[src/rtl/eng_uc_pq_pkg.sv]
// Shared types for the engine-side unit-clause queue.
// Literals are two's-complement signed values; 0 is the null literal.
package eng_uc_pq_pkg;

  localparam int LIT_W = 16;

  typedef logic [LIT_W-1:0] lit_t;

  localparam lit_t LIT_NULL = '0;

  // A literal's complement is its arithmetic negation.
  function automatic lit_t lit_neg(input lit_t lit);
    return -lit;
  endfunction

endpackage

[src/rtl/eng_uc_pq_cell.sv]
// One slot of the sorted queue: selects the slot's next value and reports
// how the resident literal compares against the incoming one.
module eng_uc_pq_cell
  import eng_uc_pq_pkg::*;
(
  input  lit_t own_val,
  input  logic own_valid,
  input  lit_t lower_val,
  input  logic lower_valid,
  input  lit_t upper_val,
  input  logic upper_valid,
  input  lit_t bcp_lit,
  input  logic pop,
  input  logic ins_at,
  input  logic ins_below,
  output lit_t next_val,
  output logic next_valid,
  output logic gt,
  output logic eq,
  output logic comp
);

  // Above the insert point a pop cancels the upward shift, so the slot keeps its value.
  always_comb begin
    next_val   = own_val;
    next_valid = own_valid;
    if (ins_at) begin
      next_val   = bcp_lit;
      next_valid = 1'b1;
    end else if (ins_below) begin
      if (!pop) begin
        next_val   = lower_val;
        next_valid = lower_valid;
      end
    end else if (pop) begin
      next_val   = upper_val;
      next_valid = upper_valid;
    end
    if (!next_valid) next_val = LIT_NULL;
  end

  assign gt   = own_valid && (own_val > bcp_lit);
  assign eq   = own_valid && (own_val == bcp_lit);
  assign comp = own_valid && (own_val == lit_neg(bcp_lit));

endmodule

[src/rtl/eng_uc_pq.sv]
// Engine-side unit-clause output queue: sorted, de-duplicated literals with
// complement detection, head presented to the unit-clause arbiter.
module eng_uc_pq
  import eng_uc_pq_pkg::*;
#(
  parameter int DEPTH = 8
) (
  input  logic                       clk,
  input  logic                       rst,
  input  logic                       bcp_push,
  input  lit_t                       bcp_lit,
  input  logic                       flush,
  input  logic                       uca_pop,
  output lit_t                       ucq_min,
  output logic                       ucq_valid,
  output logic                       ucq_empty,
  output logic                       ucq_full,
  output logic [$clog2(DEPTH+1)-1:0] ucq_count,
  output logic                       ucq_conflict,
  output logic                       ucq_overflow
);

  localparam int CW = $clog2(DEPTH+1);

  lit_t             slot_q [DEPTH];
  lit_t             slot_d [DEPTH];
  lit_t             lower_val [DEPTH];
  lit_t             upper_val [DEPTH];
  logic [DEPTH-1:0] valid_q, valid_d, lower_valid, upper_valid;
  logic [DEPTH-1:0] gt_v, eq_v, comp_v, ins_at_v, ins_below_v;
  logic [CW-1:0]    count_q, count_d, first_gt, ins_pos;
  logic             pop_eff, is_full, dup, cpl, push_live, push_ok;

  assign pop_eff = uca_pop && valid_q[0];
  assign is_full = (count_q == CW'(DEPTH));

  always_comb begin
    lower_val[0]          = LIT_NULL;
    lower_valid[0]        = 1'b0;
    upper_val[DEPTH-1]    = LIT_NULL;
    upper_valid[DEPTH-1]  = 1'b0;
    for (int i = 1; i < DEPTH; i++) begin
      lower_val[i]   = slot_q[i-1];
      lower_valid[i] = valid_q[i-1];
    end
    for (int i = 0; i < DEPTH - 1; i++) begin
      upper_val[i]   = slot_q[i+1];
      upper_valid[i] = valid_q[i+1];
    end
  end

  for (genvar i = 0; i < DEPTH; i++) begin : g_cell
    eng_uc_pq_cell u_cell (
      .own_val     (slot_q[i]),
      .own_valid   (valid_q[i]),
      .lower_val   (lower_val[i]),
      .lower_valid (lower_valid[i]),
      .upper_val   (upper_val[i]),
      .upper_valid (upper_valid[i]),
      .bcp_lit     (bcp_lit),
      .pop         (pop_eff),
      .ins_at      (ins_at_v[i]),
      .ins_below   (ins_below_v[i]),
      .next_val    (slot_d[i]),
      .next_valid  (valid_d[i]),
      .gt          (gt_v[i]),
      .eq          (eq_v[i]),
      .comp        (comp_v[i])
    );
  end

  // Insert index is taken in the post-pop array, hence one lower when popping.
  always_comb begin
    first_gt = count_q;
    for (int i = DEPTH - 1; i >= 0; i--) begin
      if (gt_v[i]) first_gt = CW'(i);
    end
    ins_pos   = (pop_eff && first_gt != '0) ? first_gt - 1'b1 : first_gt;
    dup       = |eq_v;
    cpl       = |comp_v;
    push_live = bcp_push && (bcp_lit != LIT_NULL) && !dup;
    push_ok   = push_live && !cpl && !(is_full && !pop_eff);
    for (int i = 0; i < DEPTH; i++) begin
      ins_at_v[i]    = push_ok && (CW'(i) == ins_pos);
      ins_below_v[i] = push_ok && (CW'(i) > ins_pos);
    end
    count_d = count_q - CW'(pop_eff) + CW'(push_ok);
  end

  always_ff @(posedge clk) begin
    if (rst || flush) begin
      for (int i = 0; i < DEPTH; i++) slot_q[i] <= LIT_NULL;
      valid_q      <= '0;
      count_q      <= '0;
      ucq_empty    <= 1'b1;
      ucq_valid    <= 1'b0;
      ucq_full     <= 1'b0;
      ucq_conflict <= 1'b0;
      ucq_overflow <= 1'b0;
    end else begin
      for (int i = 0; i < DEPTH; i++) slot_q[i] <= slot_d[i];
      valid_q   <= valid_d;
      count_q   <= count_d;
      ucq_empty <= (count_d == '0);
      ucq_valid <= (count_d != '0);
      ucq_full  <= (count_d == CW'(DEPTH));
      if (push_live && cpl) ucq_conflict <= 1'b1;
      if (push_live && !cpl && is_full && !pop_eff) ucq_overflow <= 1'b1;
    end
  end

  assign ucq_min   = slot_q[0];
  assign ucq_count = count_q;

endmodule

[config.mk]
export PLATFORM = ihp-sg13g2
export DESIGN_NAME = eng_uc_pq
export DESIGN_NICKNAME = d
export VERILOG_FILES = /design/src/rtl/eng_uc_pq_pkg.sv /design/src/rtl/eng_uc_pq_cell.sv /design/src/rtl/eng_uc_pq.sv
export SDC_FILE = /design/constraint.sdc
export NUM_CORES = 1
export LEC_CHECK = 0
export ABC_CLOCK_PERIOD_IN_PS = 4400
export CAP_MARGIN = 20
export CELL_PAD_IN_SITES_DETAIL_PLACEMENT = 2
export CELL_PAD_IN_SITES_GLOBAL_PLACEMENT = 2
export CORE_MARGIN = 20
export CORE_UTILIZATION = 41
export CTS_CLUSTER_DIAMETER = 150
export DETAILED_ROUTE_END_ITERATION = 10
export DONT_BUFFER_PORTS = 1
export PLACE_DENSITY = 0.92
export SETUP_SLACK_MARGIN = 0.1
export SYNTH_ARGS = -nofsm -noshare
export SYNTH_HDL_FRONTEND = slang
export SYNTH_SLANG_ARGS = --single-unit
[constraint.sdc]
create_clock -name clk -period 4.4 [get_ports clk]
set_clock_uncertainty 0.15 [all_clocks]
set_input_delay 0.66 -clock clk [delete_from_list [all_inputs] [get_ports clk]]
set_output_delay 0.66 -clock clk [all_outputs]
set_load 0.05 [all_outputs]
==> results of run 1 <==
==> layer usage <==
metal   routed length, um  share of wire
Metal5                203         0.0020
Metal4              10100          0.098
Metal3              42300           0.41
Metal2              50600           0.49
==> cell families after synthesis <==
| kind of cell | count (synthesis) | synth area share |
|---|---|---|
| AOI/OAI and AO/OA | 536 | 0.195 |
| xor gates and xnor gates | 154 | 0.0776 |
| buffers and inverters | 460 | 0.134 |
| DFF | 145 | 0.246 |
| muxes | 47 | 0.0296 |
| other | 1 | 0.000252 |
| and+or+nand+nor | 1024 | 0.318 |
==> power groups by stage <==
| stage | registers [mW] | logic (mW) | clock network [mW] |
|---|---|---|---|
| 6_report | 1.84 | 0.454 | 1.65 |
| 5_1_grt | 1.84 | 0.487 | 1.72 |
| 4_1_cts | 1.84 | 0.435 | 1.65 |
| 3_5_place_dp | 1.85 | 0.424 | 0 |
| 3_3_place_gp | 1.85 | 0.402 | 0 |
| 2_1_floorplan | 1.83 | 0.378 | 0 |
==> Yosys cell counts (all sizes together), types with 6 or more instances <==
| master | instances | area share |
|---|---|---|
| or4 | 16 | 0.0081 |
| or2 | 18 | 0.0057 |
| nor2 | 244 | 0.062 |
| a22oi | 104 | 0.039 |
| nand4 | 55 | 0.021 |
| or3 | 6 | 0.0026 |
| xnor2 | 93 | 0.047 |
| mux2 | 47 | 0.030 |
| nand2b | 114 | 0.036 |
| nand2 | 180 | 0.045 |
| nand3 | 74 | 0.023 |
| dfrbpq | 145 | 0.25 |
| nor4 | 70 | 0.029 |
| nor2b | 64 | 0.021 |
| a221oi | 73 | 0.037 |
| nor3 | 105 | 0.034 |
| o21ai | 166 | 0.052 |
| a21o | 41 | 0.018 |
| a21oi | 152 | 0.049 |
| xor2 | 61 | 0.031 |
| and4 | 16 | 0.0081 |
| and3 | 12 | 0.0053 |
| inv | 117 | 0.022 |
| and2 | 45 | 0.014 |
| buf | 343 | 0.11 |
==> worst min-delay path, stage by stage (launching register included) <==
cell and delay (ns):
dfrbpq_1 0.21, nand2_1 0.05, a21oi_1 0.06
==> through the flow <==
step	std cells	area (um2)
detailed placement	2364	28100
floorplan	2511	29900
CTS	2428	29700
global placement	2364	28100
finish	2429	29700
global route	2429	29700
==> path summary, 6_finish.rpt <==
check / depth (start not counted) / endpoint / startpoint
worst max register to register: 16 / slot_q[0][53]$_SDFF_PP0_ / slot_q[0][95]$_SDFF_PP0_
worst min register to register: 2 / slot_q[0][122]$_SDFFE_PP0P_ / slot_q[0][122]$_SDFFE_PP0P_
worst max-delay path: 20 / slot_q[0][86]$_SDFF_PP0_ / bcp_lit[2]
worst min-delay path: 2 / slot_q[0][122]$_SDFFE_PP0P_ / slot_q[0][122]$_SDFFE_PP0P_
==> sequential cells by signal, summed over array words and instances, names as in the netlist <==
register / count
ucq_conflict: 1
valid_q: 8
ucq_overflow: 1
ucq_empty: 1
ucq_full: 1
ucq_count: 4
slot_q: 128
ucq_valid: 1
==> what timing repair did <==
item,4_1_cts,5_1_grt
setup buffers,0,1
setup endpoints to repair,0,33
resized for setup,0,2
==> area by class of cell <==
cell class	instances	area share
multi-input combinational	1761	0.601
inverter	117	0.0217
sequential	145	0.239
tie	145	0.0354
clock inverter	15	0.00275
timing repair buffer	197	0.0497
clock buffer	49	0.0506
==> placed cells by master (no fill, tap or decap), drive strengths merged, types with 16 or more instances in the layout <==
cell type	n
buf	246
nor2	244
nand2	180
o21ai	166
a21oi	152
dfrbpq	145
tiehi	145
inv	132
nand2b	114
nor3	105
a22oi	104
xnor2	93
nand3	74
a221oi	73
nor4	70
nor2b	64
xor2	61
nand4	55
mux2	47
and2	45
a21o	41
or2	18
and4	16
or4	16
==> qor_table.md, run 1 <==
| Parameter | This run | Unit |
|:---|:---|:---|
| Final Critical Period | 4.15 | ns |
| Combinational fraction of design power | 0.115 | - |
| Clk Latency, worst-skew pair | 0.39 | ns |
| Utilization of the core after routing | 0.430 | - |
| Top-level I/O count | 46 | - |
| Half-perimeter wire length after detailed placement | 76700 | um |
| Overall routing resource usage | 0.142 | - |
| Sw Pwr | 0.890 | mW |
| Total power | 3.94 | mW |
| Place WS | -0.0631 | ns |
| Die extent in y | 305 | um |
| Count of antenna diodes in the layout | 0 | - |
| Cell-internal power | 3.05 | mW |
| Maximum clock frequency | 0.241 | GHz |
| Ratio of cells with drive above 1 in the final layout | 0.0403 | - |
| Slew margin rel. | 0.787 | - |
| First-pass GRT wire length | 151000 | um |
| Post-synth cell types | 37 | - |
| Std-Cell Rows | 69 | - |
| Initial Utilization | 0.417 | - |
| Number of global-route vias before repair | 18100 | - |
| Total power divided by cell area | 133 | nW/um2 |
| Failing checks | max-fanout violations | - |
| Leak Pwr | 2520 | nW |
| DRC Markers | 0 | - |
| Mean instance size in the synthesized netlist | 12.2 | um2 |
| Count of input and output buffers | 0 | - |
| Routed via count divided by cell count | 7.71 | - |
| CP peak stage delay | 0.35 | ns |
| Initial antenna violation count | 0 | - |
| Worst hold slack across all endpoints | 0.206 | ns |
| Setup repair after global routing missed its margin | no | - |
| Die footprint | 93100 | um2 |
| Arrival @ worst endpoint | 4.24 | ns |
| NumNets Final | 2437 | - |
| Final worst slack | 0.253 | ns |
| Metal4 GRT Util | 0.0164 | - |
| Filler cell count | 4848 | - |
| Setup crit start kind | input pin | - |
| Overall via count from detail_route | 18700 | - |
| Total clock buffers created by CTS | 49 | - |
| Setup TNS | 0 | ns |
| Placeable core region | 69100 | um2 |
| Number of buffers and inverters on the critical path | 6 | - |
| Buffer cell driving the clock tree root | buf_8 | - |
| Setup crit end kind | flop | - |
| Master of the slowest instance on the critical path | nor4_2 | - |
| Fraction of Metal2 tracks used by global routing | 0.364 | - |
| Max-slew violations | 0 | - |
| Number of routed nets with antenna violations | 0 | - |
| Register area share after synthesis | 0.246 | - |
| Total length of routed wires | 103000 | um |
| CP Data Required Time | 4.49 | ns |
| Count of inserted tapcells | 0 | - |
| Register area | 7100 | um2 |
| Metal3 Use GR | 0.205 | - |
| CTS tree | done | - |
| Area used by multi-input combinational logic | 17900 | um2 |
| Sum of overflow across all layers after global routing | 0 | - |
| Critical path class | in -> reg | - |
| Total number of yosys warnings | 1 | - |
| Least-Margin Pin Slew | 0.534 | ns |
| Peak supply drop | 0.00280 | V |
| Number of instances in the synthesized netlist | 2367 | - |
| Pin count of the biggest net entering global routing | 47 | - |
| Clock-pin slew of the registers on the worst-case setup and hold paths | 0.03 | ns |
| Dominant delay contributor by cell family on the critical path | simple AND/OR/NAND/NOR gates | - |
| CP dominant cell by count | buf_1 | - |
| Maximum Capacitance Violations | 0 | - |
| Register share of total power | 0.465 | - |
| Total count of hold-check failures in the final report | 0 | - |
| Switching power as a share of total power | 0.226 | - |
| Clock tree buffer depth | 3 | - |
| H-Tree Level Count | 5 | - |
| Register bit total from synthesis | 145 | - |
| Max-fanout violation count | 1 | - |
| Drt first-iter violations | 1798 | - |
| Layout overhead on the synthesized area | 3.17 | % |
| Top flip-flop cell by instance count after synthesis | dfrbpq_1 | - |
| Final Wtd Congestion | 0.558 | - |
| Period Utilization, post-route | 0.942 | - |
| Number of buffers inserted for hold repair after clock tree synthesis | 0 | - |
| Run status | complete, but fails checks | - |
| Chain of cells forming the critical path | nor4_2, buf_2, buf_2, xnor2_1, xor2_1, a21oi_1, nand4_1, nor4_1, nor4_2, and4_1, and2_1, buf_1, a21o_1, nand3_1, buf_1, buf_1, buf_1, nand4_1, o21ai_1, nor4_1 | - |
| Worst hold-check path type | reg -> reg | - |
| Register-to-Register Setup Slack | 0.41 | ns |
| DIE WIDTH | 305 | um |
| Detailed-routing iteration count for the pre-antenna-repair pass | 5 | - |
| Maximum net fanout on the critical path | 32 | - |
| Share of total power in the clock network | 0.419 | - |
| Cell Area, Synth | 28800 | um2 |
| Sink Count | 145 | - |
| Final setup vio count | 0 | - |
| Post-DR wirelength/cell | 42.5 | um |
| Most congested layer reported by global routing | Metal2 | - |
Note: power is estimated with default switching activity, not from simulation.
==> run 2: changes to the inputs <==
--- a/config.mk
+++ b/config.mk
@@ -5,16 +5,16 @@
 export SDC_FILE = /design/constraint.sdc
 export NUM_CORES = 1
 export LEC_CHECK = 0
-export ABC_CLOCK_PERIOD_IN_PS = 4400
+export ABC_CLOCK_PERIOD_IN_PS = 5100
 export CAP_MARGIN = 20
 export CELL_PAD_IN_SITES_DETAIL_PLACEMENT = 2
 export CELL_PAD_IN_SITES_GLOBAL_PLACEMENT = 2
 export CORE_MARGIN = 20
-export CORE_UTILIZATION = 41
+export CORE_UTILIZATION = 44
 export CTS_CLUSTER_DIAMETER = 150
 export DETAILED_ROUTE_END_ITERATION = 10
 export DONT_BUFFER_PORTS = 1
-export PLACE_DENSITY = 0.92
+export PLACE_DENSITY = 0.95
 export SETUP_SLACK_MARGIN = 0.1
 export SYNTH_ARGS = -nofsm -noshare
 export SYNTH_HDL_FRONTEND = slang
==> constraint.sdc (replaced) <==
create_clock -name clk -period 5.1 [get_ports clk]
set_clock_uncertainty 0.15 [all_clocks]
set_input_delay 0.765 -clock clk [delete_from_list [all_inputs] [get_ports clk]]
set_output_delay 0.765 -clock clk [all_outputs]
set_load 0.05 [all_outputs]
==> run 2 against run 1 <==
  * The flow still finishes with violations (max-fanout violations)
  * Worst setup slack gained 0.19 ns
  * Non-clock buffer count decreased by 35
  * Global-route usage grew 1.5 points
  * Cell count decreased by 1.4%
  * Largest cell class unchanged
  * Combinational power fell by 14%
  * First-iteration DRC count is 6.7% higher
  * Sequential power decreased by 14%
  * Worst hold slack worse by 0.026 ns
  * Via count is 2.5% higher
  * Critical endpoint is now slot_q[0][72]$_SDFF_PP0_
  * Flip-flop and latch count is the same
==> qor_table.md, run 2 (same netlist as run 1, synthesis figures left out) <==
| Parameter | This run | Unit | vs previous |
|:---|:---|:---|:---|
| Run status | complete, but fails checks | - | unchanged |
| Failing checks | max-fanout violations | - | unchanged |
| Sum of overflow across all layers after global routing | 0 | - | unchanged |
| Max-slew violations | 0 | - | unchanged |
| Worst hold slack across all endpoints | 0.180 | ns | was 0.206 ns |
| CP Data Required Time | 5.22 | ns | was 4.49 ns |
| Buffer cell driving the clock tree root | buf_8 | - | unchanged |
| Final setup vio count | 0 | - | unchanged |
| Total power divided by cell area | 117 | nW/um2 | was 133 nW/um2 |
| Leading cell type in the layout, fill and taps excluded | nor2_1 | - | unchanged |
| Number of routed nets with antenna violations | 0 | - | unchanged |
| First-pass GRT wire length | 157000 | um | was 151000 um |
| Master of the slowest instance on the critical path | nand4_1 | - | was nor4_2 |
| Setup crit start kind | input pin | - | unchanged |
| Max-fanout violation count | 1 | - | unchanged |
| Maximum Capacitance Violations | 0 | - | unchanged |
| Commonest non-fill, non-tap cells in the layout | nor2_1, nand2_1, o21ai_1, buf_1, a21oi_1 | - | was nor2_1, buf_1, nand2_1, o21ai_1, a21oi_1 |
| Peak supply drop | 0.00546 | V | was 0.00280 V |
| Register share of total power | 0.462 | - | was 0.465 |
| Clock tree buffer depth | 3 | - | unchanged |
| Chain of cells forming the critical path | nor4_2, nand4_1, nor2_2, xnor2_1, xnor2_1, nor4_1, nor4_2, and4_1, and2_1, nand2_1, nor2_2, buf_1, a221oi_1, o21ai_1, buf_1, nor3_1 | - | was nor4_2, buf_2, buf_2, xnor2_1, xor2_1, a21oi_1, nand4_1, nor4_1, nor4_2, and4_1, and2_1, buf_1, a21o_1, nand3_1, buf_1, buf_1, buf_1, nand4_1, o21ai_1, nor4_1 |
| Sum of Metal4 wire segment lengths after detailed routing | 13800 | um | was 10100 um |
| Number of buffers inserted for hold repair after clock tree synthesis | 0 | - | unchanged |
| Leak Pwr | 2270 | nW | was 2520 nW |
| Period Utilization, post-route | 0.914 | - |  |
| Final Wtd Congestion | 0.577 | - | was 0.558 |
| Setup crit end kind | flop | - | unchanged |
| Clk Latency, worst-skew pair | 0.40 | ns | was 0.39 ns |
| Half-perimeter wire length after detailed placement | 77200 | um | was 76700 um |
| Largest register FFs | 128 | - | unchanged |
| Drt first-iter violations | 1919 | - | was 1798 |
| Slew margin rel. | 0.710 | - | was 0.787 |
| Register bank with the most flops | slot_q | - | unchanged |
| Arrival @ worst endpoint | 4.78 | ns | was 4.24 ns |
| Share of total power in the clock network | 0.424 | - | was 0.419 |
| Count of inserted tapcells | 0 | - | unchanged |
| Final Critical Period | 4.66 | ns |  |
| Total clock buffers created by CTS | 49 | - | unchanged |
| Sw Pwr | 0.798 | mW | was 0.890 mW |
| CTS tree | done | - | unchanged |
| Overall via count from detail_route | 19200 | - | was 18700 |
| Setup repair after global routing missed its margin | no | - | unchanged |
| Sink Count | 145 | - | unchanged |
| Count of input and output buffers | 0 | - | unchanged |
| Cell-internal power | 2.63 | mW | was 3.05 mW |
| Std-Cell Rows | 67 | - | was 69 |
| Least-Margin Pin Slew | 0.727 | ns | was 0.534 ns |
| Routed via count divided by cell count | 8.02 | - | was 7.71 |
| Detailed-routing iteration count for the pre-antenna-repair pass | 5 | - | unchanged |
| Die extent in y | 296 | um | was 305 um |
| Routed wl Metal3 | 42600 | um | was 42300 um |
| NumNets Final | 2402 | - | was 2437 |
| Pin count of the biggest net entering global routing | 47 | - | unchanged |
| Post-DR wirelength/cell | 44.9 | um | was 42.5 um |
| Total length of routed wires | 108000 | um | was 103000 um |
| Setup TNS | 0 | ns | unchanged |
| Initial Utilization | 0.446 | - | was 0.417 |
| DIE WIDTH | 296 | um | was 305 um |
| Total count of hold-check failures in the final report | 0 | - | unchanged |
| Worst hold-check path type | reg -> reg | - | unchanged |
| Maximum clock frequency | 0.215 | GHz |  |
| Length in cells of the worst reg-to-reg path | 15 | - | was 16 |
| H-Tree Level Count | 5 | - | unchanged |
| Critical path class | in -> reg | - | unchanged |
| Initial antenna violation count | 0 | - | unchanged |
| Layout overhead on the synthesized area | 2.09 | % | was 3.17% |
| Number of global-route vias before repair | 18400 | - | was 18100 |
| Total routed wire length on the Metal2 layer | 50900 | um | was 50600 um |
| Die footprint | 87600 | um2 | was 93100 um2 |
| Placeable core region | 64700 | um2 | was 69100 um2 |
| Combinational fraction of design power | 0.114 | - | was 0.115 |
| CP peak stage delay | 0.43 | ns | was 0.35 ns |
| Maximum net fanout on the critical path | 39 | - | was 32 |
| Clock-pin slew of the registers on the worst-case setup and hold paths | 0.03 | ns | about the same |
| Ratio of cells with drive above 1 in the final layout | 0.0347 | - | was 0.0403 |
| Switching power as a share of total power | 0.233 | - | was 0.226 |
| Overall routing resource usage | 0.157 | - | was 0.142 |
| DRC Markers | 0 | - | unchanged |
| Cts repair resizes | 0 | - | unchanged |
| Top-level I/O count | 46 | - | unchanged |
| Count of antenna diodes in the layout | 0 | - | unchanged |
| Cell depth of the worst hold path | 2 | - | unchanged |
| Postcts setup bufs | 0 | - | unchanged |
==> run 2: area by class of cell <==
class / instances / area (um2)
clock buffer: 49 / 1500
sequential: 145 / 7100
clock inverter: 15 / 81.6
multi-input combinational: 1761 / 17900
fill: 4489 / 35200
inverter: 117 / 644
timing repair buffer: 162 / 1180
tie: 145 / 1050
==> run 2: per-stage QoR <==
| stage | util | cell area, um2 | power, mW | std cells | worst slack, ns |
|---|---|---|---|---|---|
| 3_5_place_dp | 0.431 | 27800 | 1.96 | 2330 | 0.294 |
| 2_1_floorplan | - | 29900 | 1.91 | 2511 | 1.60 |
| 6_report | 0.455 | 29400 | 3.43 | 2394 | 0.438 |
| 4_1_cts | 0.455 | 29400 | 3.40 | 2394 | 0.618 |
| 3_3_place_gp | 0.431 | 27800 | 1.94 | 2330 | 0.521 |
| 5_1_grt | 0.455 | 29400 | 3.51 | 2394 | 0.291 |
==> run 2: final timing paths <==
path                                                   from                     endpoint  slack [ns]
worst max-delay path                             bcp_lit[8]     slot_q[0][72]$_SDFF_PP0_        0.44
worst min-delay path            slot_q[0][117]$_SDFFE_PP0P_  slot_q[0][117]$_SDFFE_PP0P_        0.18
worst max register to register     slot_q[0][44]$_SDFF_PP0_     slot_q[0][72]$_SDFF_PP0_        0.86
worst min register to register  slot_q[0][117]$_SDFFE_PP0P_  slot_q[0][117]$_SDFFE_PP0P_        0.18
==> run 2: critical path, delay by kind of cell <==
kind / cells / cell delay [ns]
buf+inv: 2 / 0.48
simple gates: 10 / 2.56
xor+xnor: 2 / 0.54
compound gates: 2 / 0.40
==> run 2: power by group through the flow <==
stage	Combinational, mW	Sequential [mW]	Clock (mW)
after global placement	0.340	1.60	0
after detailed placement	0.360	1.60	0
after global routing	0.418	1.58	1.50
final	0.392	1.58	1.45
after CTS	0.375	1.58	1.44
after floorplan	0.326	1.58	0
==> run 2: routing by layer <==
layer | part of all wire | global-route usage | up-vias
Metal5 | 0.0027 | 0 | -
Metal4 | 0.13 | 0.0319 | 32
Metal1 | - | - | 8097
Metal3 | 0.40 | 0.220 | 1534
Metal2 | 0.47 | 0.401 | 9531
==> run 3: changes to the inputs <==
--- a/config.mk
+++ b/config.mk
@@ -10,11 +10,11 @@
 export CELL_PAD_IN_SITES_DETAIL_PLACEMENT = 2
 export CELL_PAD_IN_SITES_GLOBAL_PLACEMENT = 2
 export CORE_MARGIN = 20
-export CORE_UTILIZATION = 44
+export CORE_UTILIZATION = 26
 export CTS_CLUSTER_DIAMETER = 150
 export DETAILED_ROUTE_END_ITERATION = 10
 export DONT_BUFFER_PORTS = 1
-export PLACE_DENSITY = 0.95
+export PLACE_DENSITY = 0.65
 export SETUP_SLACK_MARGIN = 0.1
 export SYNTH_ARGS = -nofsm -noshare
 export SYNTH_HDL_FRONTEND = slang
==> run 3 against run 2 <==
  * Sequential share of layout area fell by 0.76 points
  * The run still ends with max-fanout violations unresolved
  * Die area rose by 59%
  * Combinational power fell by 3%
  * Non-clock buffer count rose by 27
==> qor_table.md, run 3 (same netlist as run 1, synthesis figures left out) <==
| Parameter | This run | Unit | vs previous |
|:---|:---|:---|:---|
| Total placed cells including tap cells | 2357 | - | was 2330 |
| Utilization of the core after routing | 0.278 | - | was 0.455 |
| Half-perimeter wire length after detailed placement | 82000 | um | was 77200 um |
| Worst hold slack across all endpoints | 0.176 | ns | was 0.180 ns |
| Routed via count divided by cell count | 7.08 | - | was 8.02 |
| Maximum clock frequency | 0.224 | GHz | was 0.215 GHz |
| Post-DR wirelength/cell | 42.6 | um | was 44.9 um |
| Arrival @ worst endpoint | 4.49 | ns | was 4.78 ns |
| Die footprint | 139000 | um2 | was 87600 um2 |
| Total routed wire length on the Metal2 layer | 52700 | um | was 50900 um |
| Max-slew violations | 0 | - | unchanged |
| Clk Latency, worst-skew pair | 0.32 | ns | was 0.40 ns |
| Sink Count | 145 | - | unchanged |
| Postcts setup bufs | 0 | - | unchanged |
| Share of total power in the clock network | 0.499 | - | was 0.424 |
| Layout overhead on the synthesized area | 5.43 | % | was 2.09% |
| Failing checks | max-fanout violations | - | unchanged |
| Final Critical Period | 4.46 | ns | was 4.66 ns |
| Top-level I/O count | 46 | - | unchanged |
| DRC Markers | 0 | - | unchanged |
| Setup TNS | 0 | ns | unchanged |
| Placeable core region | 109000 | um2 | was 64700 um2 |
| Initial antenna violation count | 0 | - | unchanged |
| Std-Cell Rows | 87 | - | was 67 |
| Max-fanout violation count | 1 | - | unchanged |
| Register bank with the most flops | slot_q | - | unchanged |
| Routed wl Metal3 | 46200 | um | was 42600 um |
| Peak supply drop | 0.00330 | V | was 0.00546 V |
| Final Wtd Congestion | 0.499 | - | was 0.577 |
| Combinational fraction of design power | 0.096 | - | was 0.114 |
| NumNets Final | 2429 | - | was 2402 |
| Total clock buffers created by CTS | 49 | - | unchanged |
| Total power | 3.93 | mW | was 3.43 mW |
| Count of placed standard cells in the final layout, fillers left out | 2421 | - | was 2394 |
| Critical path class | in -> reg | - | unchanged |
| Final setup vio count | 0 | - | unchanged |
| Setup crit end kind | flop | - | unchanged |
| Run status | complete, but fails checks | - | unchanged |
| Largest register FFs | 128 | - | unchanged |
| Sum of overflow across all layers after global routing | 0 | - | unchanged |
| Pin count of the biggest net entering global routing | 47 | - | unchanged |
| Place WS | 0.287 | ns | was 0.294 ns |
| Cts repair resizes | 0 | - | unchanged |
| Maximum net fanout on the critical path | 39 | - | unchanged |
| Ratio of cells with drive above 1 in the final layout | 0.0380 | - | was 0.0347 |
| DP Area | 28100 | um2 | was 27800 um2 |
| Commonest non-fill, non-tap cells in the layout | nor2_1, nand2_1, buf_1, o21ai_1, a21oi_1 | - | was nor2_1, nand2_1, o21ai_1, buf_1, a21oi_1 |
| Switching power as a share of total power | 0.211 | - | was 0.233 |
| First-pass GRT wire length | 149000 | um | was 157000 um |
| Overall routing resource usage | 0.0963 | - | was 0.157 |
| Sw Pwr | 0.826 | mW | was 0.798 mW |
| Final design area excluding fillers | 30400 | um2 | was 29400 um2 |
| Slew margin rel. | 0.760 | - | was 0.710 |
| Period Utilization, post-route | 0.875 | - | was 0.914 |
| Initial Utilization | 0.264 | - | was 0.446 |
| Total power divided by cell area | 129 | nW/um2 | was 117 nW/um2 |
| Origin of the worst min-delay path | slot_q[0][117]$_SDFFE_PP0P_ | - | unchanged |
| Count of input and output buffers | 0 | - | unchanged |
| Worst hold-check path type | reg -> reg | - | unchanged |
| Drt first-iter violations | 1104 | - | was 1919 |
| CTS tree | done | - | unchanged |
| Number of routed nets with antenna violations | 0 | - | unchanged |
| Setup repair after global routing missed its margin | no | - | unchanged |
| Cell-internal power | 3.09 | mW | was 2.63 mW |
| Critical path startpoint | bcp_lit[6] | - | was bcp_lit[8] |
| Leak Pwr | 4980 | nW | was 2270 nW |
| Clock-pin slew of the registers on the worst-case setup and hold paths | 0.02 | ns | was 0.03 ns |
| Number of global-route vias before repair | 17600 | - | was 18400 |
| Total length of routed wires | 103000 | um | was 108000 um |
| Count of inserted tapcells | 0 | - | unchanged |
| Setup crit start kind | input pin | - | unchanged |
| Buffer cell driving the clock tree root | buf_16 | - | was buf_8 |
| Number of buffers inserted for hold repair after clock tree synthesis | 0 | - | unchanged |
| Register share of total power | 0.404 | - | was 0.462 |
| Count of antenna diodes in the layout | 0 | - | unchanged |
| Leading cell type in the layout, fill and taps excluded | nor2_1 | - | unchanged |
| Maximum Capacitance Violations | 0 | - | unchanged |
| Clock tree buffer depth | 3 | - | unchanged |
| Final worst slack | 0.639 | ns | was 0.438 ns |
| Die extent in y | 373 | um | was 296 um |
| CP Data Required Time | 5.13 | ns | was 5.22 ns |
| Total count of hold-check failures in the final report | 0 | - | unchanged |
| Detailed-routing iteration count for the pre-antenna-repair pass | 4 | - | was 5 |
| H-Tree Level Count | 5 | - | unchanged |
| DIE WIDTH | 373 | um | was 296 um |
| Least-Margin Pin Slew | 0.601 | ns | was 0.727 ns |
| Overall via count from detail_route | 17100 | - | was 19200 |
| FF-to-FF Start | slot_q[0][12]$_SDFF_PP0_ | - | was slot_q[0][44]$_SDFF_PP0_ |
| Sum of Metal4 wire segment lengths after detailed routing | 4070 | um | was 13800 um |
[run 3: changes by cell type in the layout (fill, tap and decap cells not counted)]
| cell | delta |
|---|---|
| buf_2 | +5 |
| buf_16 | +33 |
| buf_1 | +18 |
| buf_8 | -32 |
| buf_4 | +3 |
[run 3: metal layers]
| layer | vias to the layer above | GRT usage | part of all wire |
|---|---|---|---|
| Metal5 | - | 0 | 0.00053 |
| Metal4 | 12 | 0.00373 | 0.040 |
| Metal1 | 8154 | - | - |
| Metal3 | 507 | 0.156 | 0.45 |
| Metal2 | 8473 | 0.233 | 0.51 |
[run 3: final cells by class]
cell class	instances	area (um2)
sequential	145	7100
timing repair buffer	189	1420
fill	8058	79000
tie	145	1050
inverter	117	644
clock inverter	15	81.6
multi-input combinational	1761	17900
clock buffer	49	2220
[run 3: final timing paths]
| kind | end | slack [ns] | cells past startpoint |
|---|---|---|---|
| worst max-delay path | slot_q[0][43]$_SDFF_PP0_ | 0.64 | 17 |
| worst min-delay path | slot_q[0][117]$_SDFFE_PP0P_ | 0.18 | 2 |
| worst max register to register | slot_q[0][91]$_SDFF_PP0_ | 1.00 | 16 |
| worst min register to register | slot_q[0][117]$_SDFFE_PP0P_ | 0.18 | 2 |
[run 3: worst max-delay path: stages]
cell     delay, ns
nor4_1        0.24
buf_1         0.26
nand3_1       0.47
xnor2_1       0.32
xnor2_1       0.12
o21ai_1       0.06
nor4_1        0.09
nor4_2        0.31
and4_1        0.26
and2_1        0.20
nand2_1       0.23
nor3_1        0.29
buf_1         0.20
buf_2         0.17
buf_1         0.22
a22oi_1       0.12
nor3_1        0.12
[run 3: power by group through the flow]
stage / Clock, mW / Combinational [mW] / Sequential, mW
global route: 2.04 / 0.415 / 1.59
finish: 1.96 / 0.379 / 1.59
CTS: 1.97 / 0.372 / 1.59
floorplan: 0 / 0.326 / 1.58
global placement: 0 / 0.360 / 1.60
detailed placement: 0 / 0.370 / 1.60
